**config.mk**
```make
export PLATFORM = asap7
export DESIGN_NAME = branch_predict_unit
export DESIGN_NICKNAME = d
export VERILOG_FILES = /design/src/rtl/branch_predict_unit.sv
export SDC_FILE = /design/constraint.sdc
export NUM_CORES = 1
export LEC_CHECK = 0
export ABC_AREA = 1
export BUFFER_PORTS_ARGS = -buffer_cell BUFx2_ASAP7_75t_R
export CAP_MARGIN = 20
export CORE_ASPECT_RATIO = 1.2
export CORE_MARGIN = 1
export CORE_UTILIZATION = 62
export CORNER = WC
export DETAILED_ROUTE_END_ITERATION = 16
export PLACE_DENSITY_LB_ADDON = 0.2
export SETUP_SLACK_MARGIN = 15.0
export SYNTH_ARGS = -nofsm -noshare
export SYNTH_HDL_FRONTEND = slang
export SYNTH_SLANG_ARGS = --single-unit
```
**constraint.sdc**
```tcl
# times in ps, capacitances in fF
create_clock -name clk -period 1049 [get_ports clk]
set_clock_uncertainty 5 [all_clocks]
set_input_delay 209.8 -clock clk [delete_from_list [all_inputs] [get_ports clk]]
set_output_delay 209.8 -clock clk [all_outputs]
set_load 1 [all_outputs]
```
**src/rtl/branch_predict_unit.sv**
```systemverilog
// branch_predict_unit: direct-mapped BTB with 2-bit counters, EX-stage update, redirect and statistics.
// Ports:
//   clk, reset                      clock and synchronous active-high reset
//   PCF                             fetch PC used for lookup
//   PredTakenF, PredTargetF         fetch-stage prediction and next PC
//   BranchE, TakenE, PCE, TargetE,  resolved branch information from EX
//   PCPlus4E, PredTakenE,
//   PredTargetE
//   MispredictE, RedirectPC         redirect request and corrected PC
//   FlushD, FlushE                  pipeline flushes on misprediction
//   BranchCount, MispredCount       saturating statistics counters
module branch_predict_unit #(
    parameter int ENTRIES = 16
) (
    input  logic        clk,
    input  logic        reset,
    input  logic [31:0] PCF,
    output logic        PredTakenF,
    output logic [31:0] PredTargetF,
    input  logic        BranchE,
    input  logic        TakenE,
    input  logic [31:0] PCE,
    input  logic [31:0] TargetE,
    input  logic [31:0] PCPlus4E,
    input  logic        PredTakenE,
    input  logic [31:0] PredTargetE,
    output logic        MispredictE,
    output logic [31:0] RedirectPC,
    output logic        FlushD,
    output logic        FlushE,
    output logic [31:0] BranchCount,
    output logic [31:0] MispredCount
);
    localparam int IW = $clog2(ENTRIES);
    localparam int TW = 30 - IW;

    logic          valid_q [ENTRIES];
    logic [TW-1:0] tag_q   [ENTRIES];
    logic [31:0]   tgt_q   [ENTRIES];
    logic [1:0]    ctr_q   [ENTRIES];
    logic [IW-1:0] idx_f, idx_e;
    logic          hit_f, hit_e;
    logic [1:0]    ctr_e, ctr_d;
    logic [31:0]   bcnt_q, bcnt_d, mcnt_q, mcnt_d;

    always_comb begin
        idx_f        = PCF[IW+1:2];
        idx_e        = PCE[IW+1:2];
        hit_f        = valid_q[idx_f] && (tag_q[idx_f] == PCF[31:IW+2]);
        hit_e        = valid_q[idx_e] && (tag_q[idx_e] == PCE[31:IW+2]);
        ctr_e        = ctr_q[idx_e];
        PredTakenF   = !reset && hit_f && ctr_q[idx_f][1];
        PredTargetF  = PredTakenF ? tgt_q[idx_f] : PCF + 32'd4;
        MispredictE  = !reset && BranchE &&
                       ((TakenE != PredTakenE) || (TakenE && PredTakenE && (TargetE != PredTargetE)));
        FlushD       = MispredictE;
        FlushE       = MispredictE;
        RedirectPC   = TakenE ? TargetE : PCPlus4E;
        // A taken miss allocates a fresh entry starting weakly taken
        ctr_d        = !hit_e ? 2'd2 :
                       TakenE ? ((ctr_e == 2'd3) ? 2'd3 : ctr_e + 2'd1) :
                                ((ctr_e == 2'd0) ? 2'd0 : ctr_e - 2'd1);
        bcnt_d       = (BranchE && (bcnt_q != '1)) ? bcnt_q + 32'd1 : bcnt_q;
        mcnt_d       = (MispredictE && (mcnt_q != '1)) ? mcnt_q + 32'd1 : mcnt_q;
        BranchCount  = bcnt_q;
        MispredCount = mcnt_q;
    end

    always_ff @(posedge clk) begin
        if (reset) begin
            for (int i = 0; i < ENTRIES; i++) begin
                valid_q[i] <= 1'b0;
                ctr_q[i]   <= 2'd1;
            end
            bcnt_q <= '0;
            mcnt_q <= '0;
        end else begin
            bcnt_q <= bcnt_d;
            mcnt_q <= mcnt_d;
            if (BranchE && (TakenE || hit_e))
                ctr_q[idx_e] <= ctr_d;
            if (BranchE && TakenE) begin
                valid_q[idx_e] <= 1'b1;
                tag_q[idx_e]   <= PCE[31:IW+2];
                tgt_q[idx_e]   <= TargetE;
            end
        end
    end
endmodule

```
After elaboration in Yosys (flattened, before gate mapping). Memories as Yosys holds them, arrays and structs flattened. Index checks and enable logic that the tools add are counted.

Memory bits (writable): 976. Word-level logic and storage cells: 56. Input bits: 165. Register bits: 64. Memories kept: 4.

Equal/unequal tests: 7. Add/subtract/negate cells: 5. Mux-type cells: 20. Reduce and logical (&&, ||, !) cells: 18.

Memories: tgt_q (words 16, width 32, read ports 1, clocked after memory_dff 0, write ports 1, RTL line 39) `logic [31:0] tgt_q [ENTRIES];`; tag_q (words 16, width 26, read ports 2, clocked after memory_dff 0, write ports 1, RTL line 38) `logic [TW-1:0] tag_q [ENTRIES];`; ctr_q (words 16, width 2, read ports 2, clocked after memory_dff 0, write ports 16, RTL line 40) `logic [1:0] ctr_q [ENTRIES];`; valid_q (words 16, width 1, read ports 2, clocked after memory_dff 0, write ports 16, RTL line 37) `logic valid_q [ENTRIES];`.

Operators by type and width (count): $add 32x1->32 const B (2); $mux 32 (2); $ne 32x32->1 const B (2); $eq 26x26->1 (2); $add 32x3->32 const B (1); $ne 32x32->1 (1); $logic_and 1x1->1 (12); $mux 1 (11); $mux 2 (5); $mux 4 (2); $add 2x1->2 const B (1); $eq 2x2->1 const B (1); $logic_not 2->1 (1); $logic_or 1x1->1 (2); $reduce_or 2->1 (1); $sub 2x1->2 const B (1); $logic_not 1->1 (1); $ne 1x1->1 (1); $reduce_or 1->1 (1).

Depth between registers and ports, before layout. Gate-level depths: netlist of the first run. An unclocked memory read counts as a cell.

Word-level depth: 10. Mapped depth: 21.

Least setup slack after synthesis of the first run. OpenSTA, ideal clock, no wires.

Path type: input port to output port. From: input port PCF[2]. To: output port PredTargetF[10]. Arrival time: 746.3 ps. Stages: 16. Path buffers: 4. Setup slack: 87.9 ps. Cells stage by stage: BUFx6f -> BUFx12f -> NOR2x2 -> BUFx3 -> AO22x1 -> OAI21x1 -> AO21x1 -> NAND2x1 -> XNOR2x2 -> NAND2x1 -> NOR2x1 -> INVx1 -> NOR3x2 -> NAND2x2 -> BUFx12f -> OAI21x1.

Cells in the longest elaborated chain, start to end: 6. Elaborated cells on any way between the ends: 10.

RTL lines: start: declaration (RTL line 17) `input logic [31:0] PCF,`; $mem_v2 16x26; $eq 26x26->1 (RTL line 49) `hit_f = valid_q[idx_f] && (tag_q[idx_f] == PCF[31:IW+2]);`; $logic_and 1x1->1 (RTL line 49); $logic_and 1x1->1 (2 in series) (RTL line 52) `PredTakenF = !reset && hit_f && ctr_q[idx_f][1];`; $mux 32 (*) (RTL line 53) `PredTargetF = PredTakenF ? tgt_q[idx_f] : PCF + 32'd4;`; end: declaration (RTL line 19) `output logic [31:0] PredTargetF,`.

Mark *: on every way between the ends. The rest lies on a longest branch, timed or not.

Worst setup path after layout of the first run.
From: input port PCF[3]. To: output port PredTargetF[24].

The elaborated chain is that of the path after synthesis.

==> metrics.md, run 1 <==
| Metric | Value |
|---|---|
| Status | completed |
| Hold_sp | ctr_q[0][1] |
| Slew @ Worst Pin | 267 ps |
| Clk sinks | 1040 |
| Crit-path slowest cell | BUFx6f |
| Grt ovf | 0 |
| IO Pins | 297 |
| Diodes inserted | 0 |
| Die area | 0.00155 mm^2 |
| First-pass GRT wire length | 32.3 mm |
| FF-to-FF path depth | 13 |
| Via count | 62700 |
| WS Path Type | in2out |
| Critical Path Start Type | input pin |
| Filler cell count | 7115 |
| Layout Nets | 7321 |
| Setup ws final | 6.88 ps |
| GRT Util Overall | 16.6% |
| R2r startpoint | MispredCount[0] |
| Multi-input gate area | 492 um^2 |
| Vias in the first global route | 55700 |
| Capture point of the worst reg-to-reg path | MispredCount[20] |
| FF-to-FF setup slack | 188 ps |
| Worst vdd ir | 0.00152 V |
| Core ar. | 0.00139 mm^2 |
| Gpl congestion | 0.610 |
| Max Cap Violations | 0 |
| Root Buffer | BUFx8 |
| Worst-path cell chain | BUFx12f, BUFx12f, NAND2x2, BUFx6f, BUFx12f, OA21x2, AO21x1, NOR2x1, BUFx3, OAI21x1, OA21x2, NAND2x1, NOR2x1, NAND2x2, NOR2x2, BUFx6f, AOI21x1, NOR2x1, BUFx3 |
| Cts bufs inserted | 55 |
| CTS tree | done |
| RSZ-0062 raised after global routing | true |
| Layout Area Growth over Synthesis | 5.48% |
| Mapped Cells | 7086 |
| PortBufs | 294 |
| Post-DP HPWL | 14.8 mm |
| # hold bufs at CTS | 0 |
| Post-synthesis sequential area ratio | 35.0% |
| Main area contributors after synthesis | DFFHQNx1 (35%), NOR2x1 (16%), AO21x1 (11%), OAI21x1 (5.7%), NAND2x1 (4.1%) |
| Minimum clock period | 1042 ps |
| Slew HR | 16.6% |
| Clk slew on worst S/H paths | 24 ps |
| Area fraction of the dominant cell type after synthesis | 35.0% |
| Maximum root-to-sink buffer count | 3 |
| Worst Hold Class | reg2reg |
| Crit path capture type | output port |
| Hold depth | 1 |
| Row cnt | 151 |
| Drt wl/cell | 2.93 um |
| Largest net degree at the start of global routing | 77 |
| Critical path's largest stage delay | 46 ps |
| WP data required | 834 ps |
| Worst skew pair latency | 167 ps |
| Avg Inst Size Synth | 0.122 um^2 |
| Initial DRC count | 1125 |
| Share of post-route cells with drive strength above 1 | 20.5% |
| FMAX | 960 MHz |
| Overall power | 2.75 mW |
| CP max FO | 8 |
| Register Area | 303 um^2 |
| Max-slew violations | 0 |
| Yosys warns | 1 |
| Post-synthesis register bit count | 1040 |
| Remaining DRCs | 0 |
| Post-synthesis instance area | 866 um^2 |
| H-tree depth | 2 |
| Leading area contributor after synthesis | DFFHQNx1 |
| Critical path's top delay family | buffers and inverters |
| Hold slack | 71.9 ps |
| Endpoints failing setup | 0 |
| Buf/Inv on CP | 7 |
| Pwr/cell area | 3010 mW/mm^2 |
| Antenna viol nets, final | 0 |
| Crit path DAT | 827 ps |
| Fin. Hold Viols | 0 |
| Leak Pwr | 10000 nW |
| Crit share post-route | 99.3% |
| Final core occ | 65.8% |
| TNS Setup | 0 ps |
| Via/cell ratio | 8.27 |
| Mapped Nets | 7251 |
| DIE WIDTH | 36.1 um |
| Die height | 42.9 um |
| Starting Density | 62.4% |
| Dpl ws | -48.1 ps |
| Hold Path Sink | ctr_q[0][1] |
| First drt pass iteration count | 6 |
| Unique masters post-synth | 48 |
| Routed WL | 22.2 mm |
## metrics by stage
stage / instance area, um^2 / cells
after detailed placement: 880 / 7437
after global placement: 880 / 7437
final: 914 / 7578
after floorplan: 866 / 7086
after CTS: 909 / 7553
after global routing: 914 / 7578
## logic make-up (layout without fill, tap and decap cells)
kind of cell | after synthesis | in the layout | synth area share (%)
xor gates and xnor gates | 107 | 107 | 1.98
buffers and inverters | 1154 | 1268 | 8.55
and+or+nand+nor | 2401 | 2401 | 25.5
adders and majority gates | 2 | 2 | 0.0303
DFF | 1040 | 1040 | 35.0
AOI/OAI and AO/OA | 2382 | 2382 | 29.0
## registers in the layout (all words and copies together) (netlist names)
name	flops
MispredCount	32
tag_q	416
ctr_q	32
BranchCount	32
valid_q	16
tgt_q	512
## cells in the mapped netlist (all sizes together)
cell type  number
NOR2         1547
AO21         1070
DFFHQN       1040
BUF           615
INV           539
OAI21         425
NAND2         420
AOI21         294
OA21          224
AND2          130
OA22          119
NAND3          90
OR3            83
XOR2           74
OA211          68
AND3           64
AO22           63
OAI22          52
XNOR2          33
NOR3           25
AO32           23
AOI22          21
AND4           17
AO221          16
OR2             9
AND5            8
OR4             7
AOI221          4
AOI211          2
MAJ             2
OA221           1
OR5             1
## per-layer routing
metal	GRT usage, %	wire length, um
M3	35.9	11200
M7	0	0
M5	2.84	568
M2	38.2	7590
M6	0	2
M4	3.38	2850
## cells in the final DEF (no fill, tap or decap), types with 9 or more instances in the layout
master and count:
NOR2x1 1531, AO21x1 1070, DFFHQNx1 1040, INVx1 517
OAI21x1 425, NAND2x1 390, BUFx2 382, AOI21x1 294
OA21x2 224, AND2x2 129, OA22x2 119, BUFx3 103
BUFx6f 88, NAND3x1 84, OR3x1 83, XOR2x2 74
OA211x2 68, AND3x1 61, AO22x1 58, OAI22x1 52
BUFx16f 51, BUFx5 40, XNOR2x2 33, NAND2x2 30
AO32x1 23, AOI22x1 21, NOR3x1 21, AND4x1 17
NOR2x2 16, AO221x1 16, BUFx12f 16, INVx2 13
INVx3 11, BUFx4f 10, BUFx10 10, OR2x2 9
## final cells by class
| cell class | count | area share [%] |
|---|---|---|
| Inverter | 539 | 2.69 |
| Sequential cell | 1040 | 33.2 |
| Clock inverter | 18 | 0.284 |
| Tap cell | 378 | 1.21 |
| Multi-Input combinational cell | 4892 | 53.8 |
| Clock buffer | 83 | 2.40 |
| Timing Repair Buffer | 628 | 6.44 |
## power by group
part	internal [mW]	switching [mW]
Combinational	0.368	0.328
Sequential	1.20	0.151
Clock	0.355	0.333
Total	1.93	0.812
## how the worst max path moves through the flow
stage	from	endpoint	slack (ps)	cells after the start
after floorplan	PCF[2]	PredTargetF[10]	88	16
after CTS	PCF[3]	PredTargetF[0]	14	17
after detailed placement	PCF[3]	PredTargetF[0]	-48	19
final	PCF[3]	PredTargetF[24]	7	19
after global routing	PCF[2]	PredTargetF[27]	-0.5	19
after global placement	PCF[2]	PredTargetF[0]	-46	17
## timing repair
action	in CTS	in global routing
endpoints found under the hold margin	0	0
endpoints found under the setup margin	33	33
pin swaps	46	53
gates cloned	3	3
resized for setup	66	79
setup buffers	12	22
Power figures use the tool's default switching activity.
==> inputs of run 2 (changes only) <==
CORE_UTILIZATION = 45   (was 62)
==> run 2 against run 1 <==
The run now ends with setup timing unresolved. Hold slack hardly changed. Critical path depth is 1 lower. Clock power rose by 35%. Wire length grew 10%. Core utilization down 17 points. Critical path type unchanged. Via count shrank 0.32%. Die area up 36%. Non-clock buffer count is the same. First-iteration DRC count rose by 5.2%. Critical endpoint is now PredTargetF[23]. Register-to-register slack improved by 26 ps.
==> metrics.md, run 2 (same netlist as run 1, synthesis figures left out) <==
| Metric | Value |
|---|---|
| Status | finished with violations (was completed) |
| Failing checks | setup timing |
| Remaining DRCs | 0 (unchanged) |
| Setup ws final | -7.72 ps (was 6.88 ps) |
| IO Pins | 297 (unchanged) |
| Crit share post-route | 101% (was 99.3%) |
| Core ar. | 0.00191 mm^2 (was 0.00139 mm^2) |
| Endpoints failing setup | 9 (was 0) |
| Capture point of the worst reg-to-reg path | MispredCount[18] (was MispredCount[20]) |
| Die height | 50.1 um (was 42.9 um) |
| Drt wl/cell | 3.20 um (was 2.93 um) |
| Gpl congestion | 0.601 (was 0.610) |
| Die area | 0.00211 mm^2 (was 0.00155 mm^2) |
| Post-DP HPWL | 16.3 mm (was 14.8 mm) |
| Share of post-route cells with drive strength above 1 | 20.7% (was 20.5%) |
| WS Path Type | in2out (unchanged) |
| WP data required | 834 ps (about the same) |
| Max Cap Violations | 0 (unchanged) |
| Initial DRC count | 1184 (was 1125) |
| Worst vdd ir | 0.00198 V (was 0.00152 V) |
| RSZ-0062 raised after global routing | true (unchanged) |
| Clk slew on worst S/H paths | 21 ps (was 24 ps) |
| H-tree depth | 2 (unchanged) |
| CP Capture Point | PredTargetF[23] (was PredTargetF[24]) |
| Crit path DAT | 842 ps (was 827 ps) |
| Pwr/cell area | 3220 mW/mm^2 (was 3010 mW/mm^2) |
| FF-to-FF setup slack | 214 ps (was 188 ps) |
| Placed cell areas | 882 um^2 (was 880 um^2) |
| Cts bufs inserted | 59 (was 55) |
| Routed WL | 24.5 mm (was 22.2 mm) |
| Layout Nets | 7326 (was 7321) |
| PortBufs | 294 (unchanged) |
| FMAX | 946 MHz (was 960 MHz) |
| Critical Path Start Type | input pin (unchanged) |
| CP max FO | 8 (unchanged) |
| GRT Util Overall | 13.5% (was 16.6%) |
| Max-slew violations | 0 (unchanged) |
| Layout Area Growth over Synthesis | 7.35% (was 5.48%) |
| Largest net degree at the start of global routing | 62 (was 77) |
| First drt pass iteration count | 4 (was 6) |
| Via/cell ratio | 8.17 (was 8.27) |
| FF-to-FF path depth | 13 (unchanged) |
| Via count | 62500 (was 62700) |
| Row cnt | 177 (was 151) |
| Largest register FFs | 512 (unchanged) |
| Crit path launch | PCF[2] (was PCF[3]) |
| First-pass GRT wire length | 34.7 mm (was 32.3 mm) |
| Top Registers | tgt_q (512), tag_q (416) (unchanged) |
| Vias in the first global route | 55400 (was 55700) |
| Starting Density | 45.3% (was 62.4%) |
| Minimum clock period | 1057 ps (was 1042 ps) |
| Root Buffer | BUFx16f (was BUFx8) |
| R2r startpoint | MispredCount[0] (unchanged) |
| Fin. Hold Viols | 0 (unchanged) |
| Slew HR | 12.7% (was 16.6%) |
| Slew @ Worst Pin | 279 ps (was 267 ps) |
| Leak Pwr | 10400 nW (was 10000 nW) |
| Maximum root-to-sink buffer count | 3 (unchanged) |
| CTS tree | done (unchanged) |
| Commonest non-fill, non-tap cell in the layout | NOR2x1 (unchanged) |
| Antenna viol nets, final | 0 (unchanged) |
| Diodes inserted | 0 (unchanged) |
| Crit path capture type | output port (unchanged) |
| Biggest register | tgt_q (unchanged) |
| Clk sinks | 1040 (unchanged) |
| DIE WIDTH | 42.1 um (was 36.1 um) |
| Worst Hold Class | reg2reg (unchanged) |
| Most frequent cells in the layout | NOR2x1 (1533), AO21x1 (1069), DFFHQNx1 (1040) (was NOR2x1 (1531), AO21x1 (1070), DFFHQNx1 (1040)) |
| Worst skew pair latency | 144 ps (was 167 ps) |
| Design area | 930 um^2 (was 914 um^2) |
| Grt ovf | 0 (unchanged) |
| TNS Setup | -38.2 ps (was 0 ps) |
==> run 2: cell type report <==
type	instances	area [um^2]
Clock buffer	93	33.5
Sequential cell	1040	303
Inverter	539	24.5
Timing Repair inverter	1	0.0875
Multi-Input combinational cell	4892	492
Clock inverter	18	3.46
Tap cell	443	12.9
Timing Repair Buffer	628	59.9
Fill cell	9778	982
==> run 2: repair_timing <==
item                                    CTS  global route
hold buffers                              0             0
resized for setup                       106            58
endpoints found under the setup margin   33            33
gates cloned                              5             3
setup buffers                            15            13
pin swaps                                48            57
==> run 2: worst min path at each step <==
stage / start / end / slack, ps / cells after the start
after floorplan: ctr_q[2][0] / ctr_q[2][0] / 69 / 1
after global placement: ctr_q[14][0] / ctr_q[14][0] / 72 / 1
after detailed placement: ctr_q[2][1] / ctr_q[2][1] / 73 / 1
after CTS: ctr_q[2][1] / ctr_q[2][1] / 73 / 1
after global routing: ctr_q[10][1] / ctr_q[10][1] / 76 / 1
final: ctr_q[2][1] / ctr_q[2][1] / 72 / 1
==> run 2: power by group <==
part / switching [mW] / leakage (nW) / internal, mW / total (mW)
Clock: 0.358 / 786 / 0.574 / 0.933
Combinational: 0.333 / 6230 / 0.368 / 0.707
Sequential: 0.149 / 3350 / 1.20 / 1.36
Total: 0.840 / 10400 / 2.15 / 3.00
==> run 2: worst max-delay path, cell delays in order <==
cell	delay, ps
BUFx12f	22
NOR2x2	29
BUFx6f	37
BUFx12f	31
BUFx6f	30
AO22x1	41
OA21x2	39
OAI21x1	47
BUFx3	46
AOI21x1	17
NOR3x1	31
AND2x2	42
NAND2x2	16
NOR2x2	40
BUFx12f	47
NAND3x2	22
NAND2x2	31
BUFx3	34
==> run 2: stage by stage <==
step                      utilization (%)  instances  total power [mW]  setup slack [ps]  hold slack [ps]
after floorplan                         -       7086              1.98              87.9             69.3
after global placement               46.1       7507              2.07             -48.1             71.8
after detailed placement             46.1       7507              2.08             -49.8             72.6
after CTS                            48.5       7638              2.99             -2.96             72.9
after global routing                 48.6       7654              3.07             -17.5             75.5
final                                48.6       7654              3.00             -7.72             72.0
==> run 2: metal layers <==
layer  share of wire, %  wire length, um  up-vias  track usage, %
M3                   51            12400     3457            29.6
M2                   37             9160    35200            31.0
M6                    0                0        0               0
M1                    -                -    23400               -
M5                  2.9              708        0            2.49
M4                  8.9             2180      430            2.37
M7                    0                0        -               0
==> inputs of run 3 (changes only) <==
HOLD_SLACK_MARGIN = 6.0   (was unset)
clock period = 1265 ps   (was 1049 ps; I/O delays follow)
==> run 3 against run 2 <==
The run now ends clean. Sequential power fell by 17%. Clock power fell by 21%. Via count fell by 1.6%. Cell area fell by 2.7%. Critical path type unchanged.
==> metrics.md, run 3 (same netlist as run 1, synthesis figures left out) <==
| Metric | Value |
|---|---|
| H-tree depth | 2 (unchanged) |
| Setup ws final | 42.5 ps (was -7.72 ps) |
| GRT Util Overall | 13.1% (was 13.5%) |
| Dpl ws | -6.46 ps (was -49.8 ps) |
| Endpoints failing setup | 0 (was 9) |
| Max Cap Violations | 0 (unchanged) |
| Crit path DAT | 965 ps (was 842 ps) |
| Grt ovf | 0 (unchanged) |
| CTS tree | done (unchanged) |
| Final core occ | 47.3% (was 48.6%) |
| TNS Setup | 0 ps (was -38.2 ps) |
| Row cnt | 177 (unchanged) |
| Drt wl/cell | 3.17 um (was 3.20 um) |
| Vias in the first global route | 53800 (was 55400) |
| Maximum root-to-sink buffer count | 3 (unchanged) |
| Layout Area Growth over Synthesis | 4.50% (was 7.35%) |
| Slew HR | 11.6% (was 12.7%) |
| Largest register FFs | 512 (unchanged) |
| First drt pass iteration count | 4 (unchanged) |
| Layout Nets | 7171 (was 7326) |
| Top Registers | tgt_q (512), tag_q (416) (unchanged) |
| Pwr/cell area | 2690 mW/mm^2 (was 3220 mW/mm^2) |
| Minimum clock period | 1223 ps |
| Critical Path Start Type | input pin (unchanged) |
| Worst skew pair latency | 139 ps (was 144 ps) |
| Root Buffer | BUFx16f (unchanged) |
| Routed WL | 23.7 mm (was 24.5 mm) |
| Via count | 61500 (was 62500) |
| Crit path capture type | output port (unchanged) |
| WP data required | 1007 ps (was 834 ps) |
| Overall power | 2.43 mW (was 3.00 mW) |
| Slew @ Worst Pin | 283 ps (was 279 ps) |
| Hold depth | 1 (unchanged) |
| Worst Hold Class | reg2reg (unchanged) |
| Clk sinks | 1040 (unchanged) |
| Biggest register | tgt_q (unchanged) |
| FF-to-FF path depth | 13 (unchanged) |
| Status | completed (was finished with violations) |
| Capture point of the worst reg-to-reg path | MispredCount[19] (was MispredCount[18]) |
| Share of post-route cells with drive strength above 1 | 18.3% (was 20.7%) |
| WS Path Type | in2out (unchanged) |
| CP max FO | 22 (was 8) |
| DIE WIDTH | 42.1 um (unchanged) |
| # hold bufs at CTS | 0 (unchanged) |
| Gpl congestion | 0.594 (was 0.601) |
| Via/cell ratio | 8.20 (was 8.17) |
| Post-DP HPWL | 15.4 mm (was 16.3 mm) |
| Die height | 50.1 um (unchanged) |
| First-pass GRT wire length | 33.8 mm (was 34.7 mm) |
| FF-to-FF setup slack | 414 ps (was 214 ps) |
| Fin. Hold Viols | 0 (unchanged) |
| Max-slew violations | 0 (unchanged) |
| Clk slew on worst S/H paths | 22 ps (was 21 ps) |
| Diodes inserted | 0 (unchanged) |
| Hold Path Sink | ctr_q[2][0] (was ctr_q[2][1]) |
| Starting Density | 45.3% (unchanged) |
| Commonest non-fill, non-tap cell in the layout | NOR2x1 (unchanged) |
| Die area | 0.00211 mm^2 (unchanged) |
| IO Pins | 297 (unchanged) |
| FMAX | 818 MHz |
| Largest net degree at the start of global routing | 73 (was 62) |
| Antenna viol nets, final | 0 (unchanged) |
| Cts bufs inserted | 59 (unchanged) |
| Core ar. | 0.00191 mm^2 (unchanged) |
| Hold_sp | ctr_q[2][0] (was ctr_q[2][1]) |
| Worst vdd ir | 0.00136 V (was 0.00198 V) |
| Crit share post-route | 96.6% |
| Initial DRC count | 1175 (was 1184) |
| R2r startpoint | MispredCount[0] (unchanged) |
| Remaining DRCs | 0 (unchanged) |
| PortBufs | 294 (unchanged) |
| Leak Pwr | 9770 nW (was 10400 nW) |
| Most frequent cells in the layout | NOR2x1 (1540), AO21x1 (1070), DFFHQNx1 (1040) (was NOR2x1 (1533), AO21x1 (1069), DFFHQNx1 (1040)) |
| RSZ-0062 raised after global routing | false (was true) |
## run 3: stage by stage
stage	area (um^2)	std cells	hold WS, ps
2_1_floorplan	866	7086	69.3
3_3_place_gp	870	7385	71.0
3_5_place_dp	870	7385	71.9
4_1_cts	905	7500	72.2
5_1_grt	905	7500	74.2
6_report	905	7500	71.9
## run 3: repair_timing
action,in CTS,in global routing
setup buffers,3,0
pin swaps,1,0
setup endpoints to repair,12,31
resized for setup,3,9
## run 3: critical path: stages
cell and delay (ps):
BUFx5 47, BUFx2 119, NOR2x1 44, OA21x2 47
OAI21x1 20, AOI21x1 26, OR3x1 60, AND2x2 36
NAND2x1 20, NOR2x1 19, NAND2x1 23, NOR2x1 20
NAND2x1 45, BUFx6f 47, OAI21x1 18, NAND2x1 44
BUFx2 43
## run 3: where the power goes
group / internal (mW) / switching [mW] / leakage (nW) / total (mW)
clock: 0.440 / 0.293 / 731 / 0.734
sequential: 0.999 / 0.123 / 3350 / 1.13
combinational: 0.297 / 0.270 / 5700 / 0.573
total: 1.74 / 0.687 / 9770 / 2.43
## run 3: worst max-delay path by stage
| stage | start | endpoint | slack (ps) | cells past startpoint |
|---|---|---|---|---|
| CTS | PCF[3] | PredTargetF[22] | 20 | 17 |
| finish | PCF[2] | PredTargetF[22] | 42 | 17 |
| detailed placement | PCF[3] | PredTargetF[22] | -6 | 17 |
| global placement | PCF[3] | PredTargetF[22] | -6 | 17 |
| global route | PCF[2] | PredTargetF[22] | 27 | 17 |
| floorplan | PCF[2] | PredTargetF[10] | 217 | 16 |
## run 3: layer usage
layer / global-route usage, % / wire, um
M2: 30.3 / 9000
M3: 28.7 / 12100
M4: 2.31 / 2010
M5: 2.21 / 600
M6: 0 / 1
M7: 0 / 0
## run 3: area by class of cell
type,instances,area [um^2]
clock inverters,22,3.86
well taps,443,12.9
clock buffers,90,31.0
multi-input cells,4892,489
repair buffers,474,40.9
flip-flops and latches,1040,303
fillers,9733,1010
inverters,539,24.4
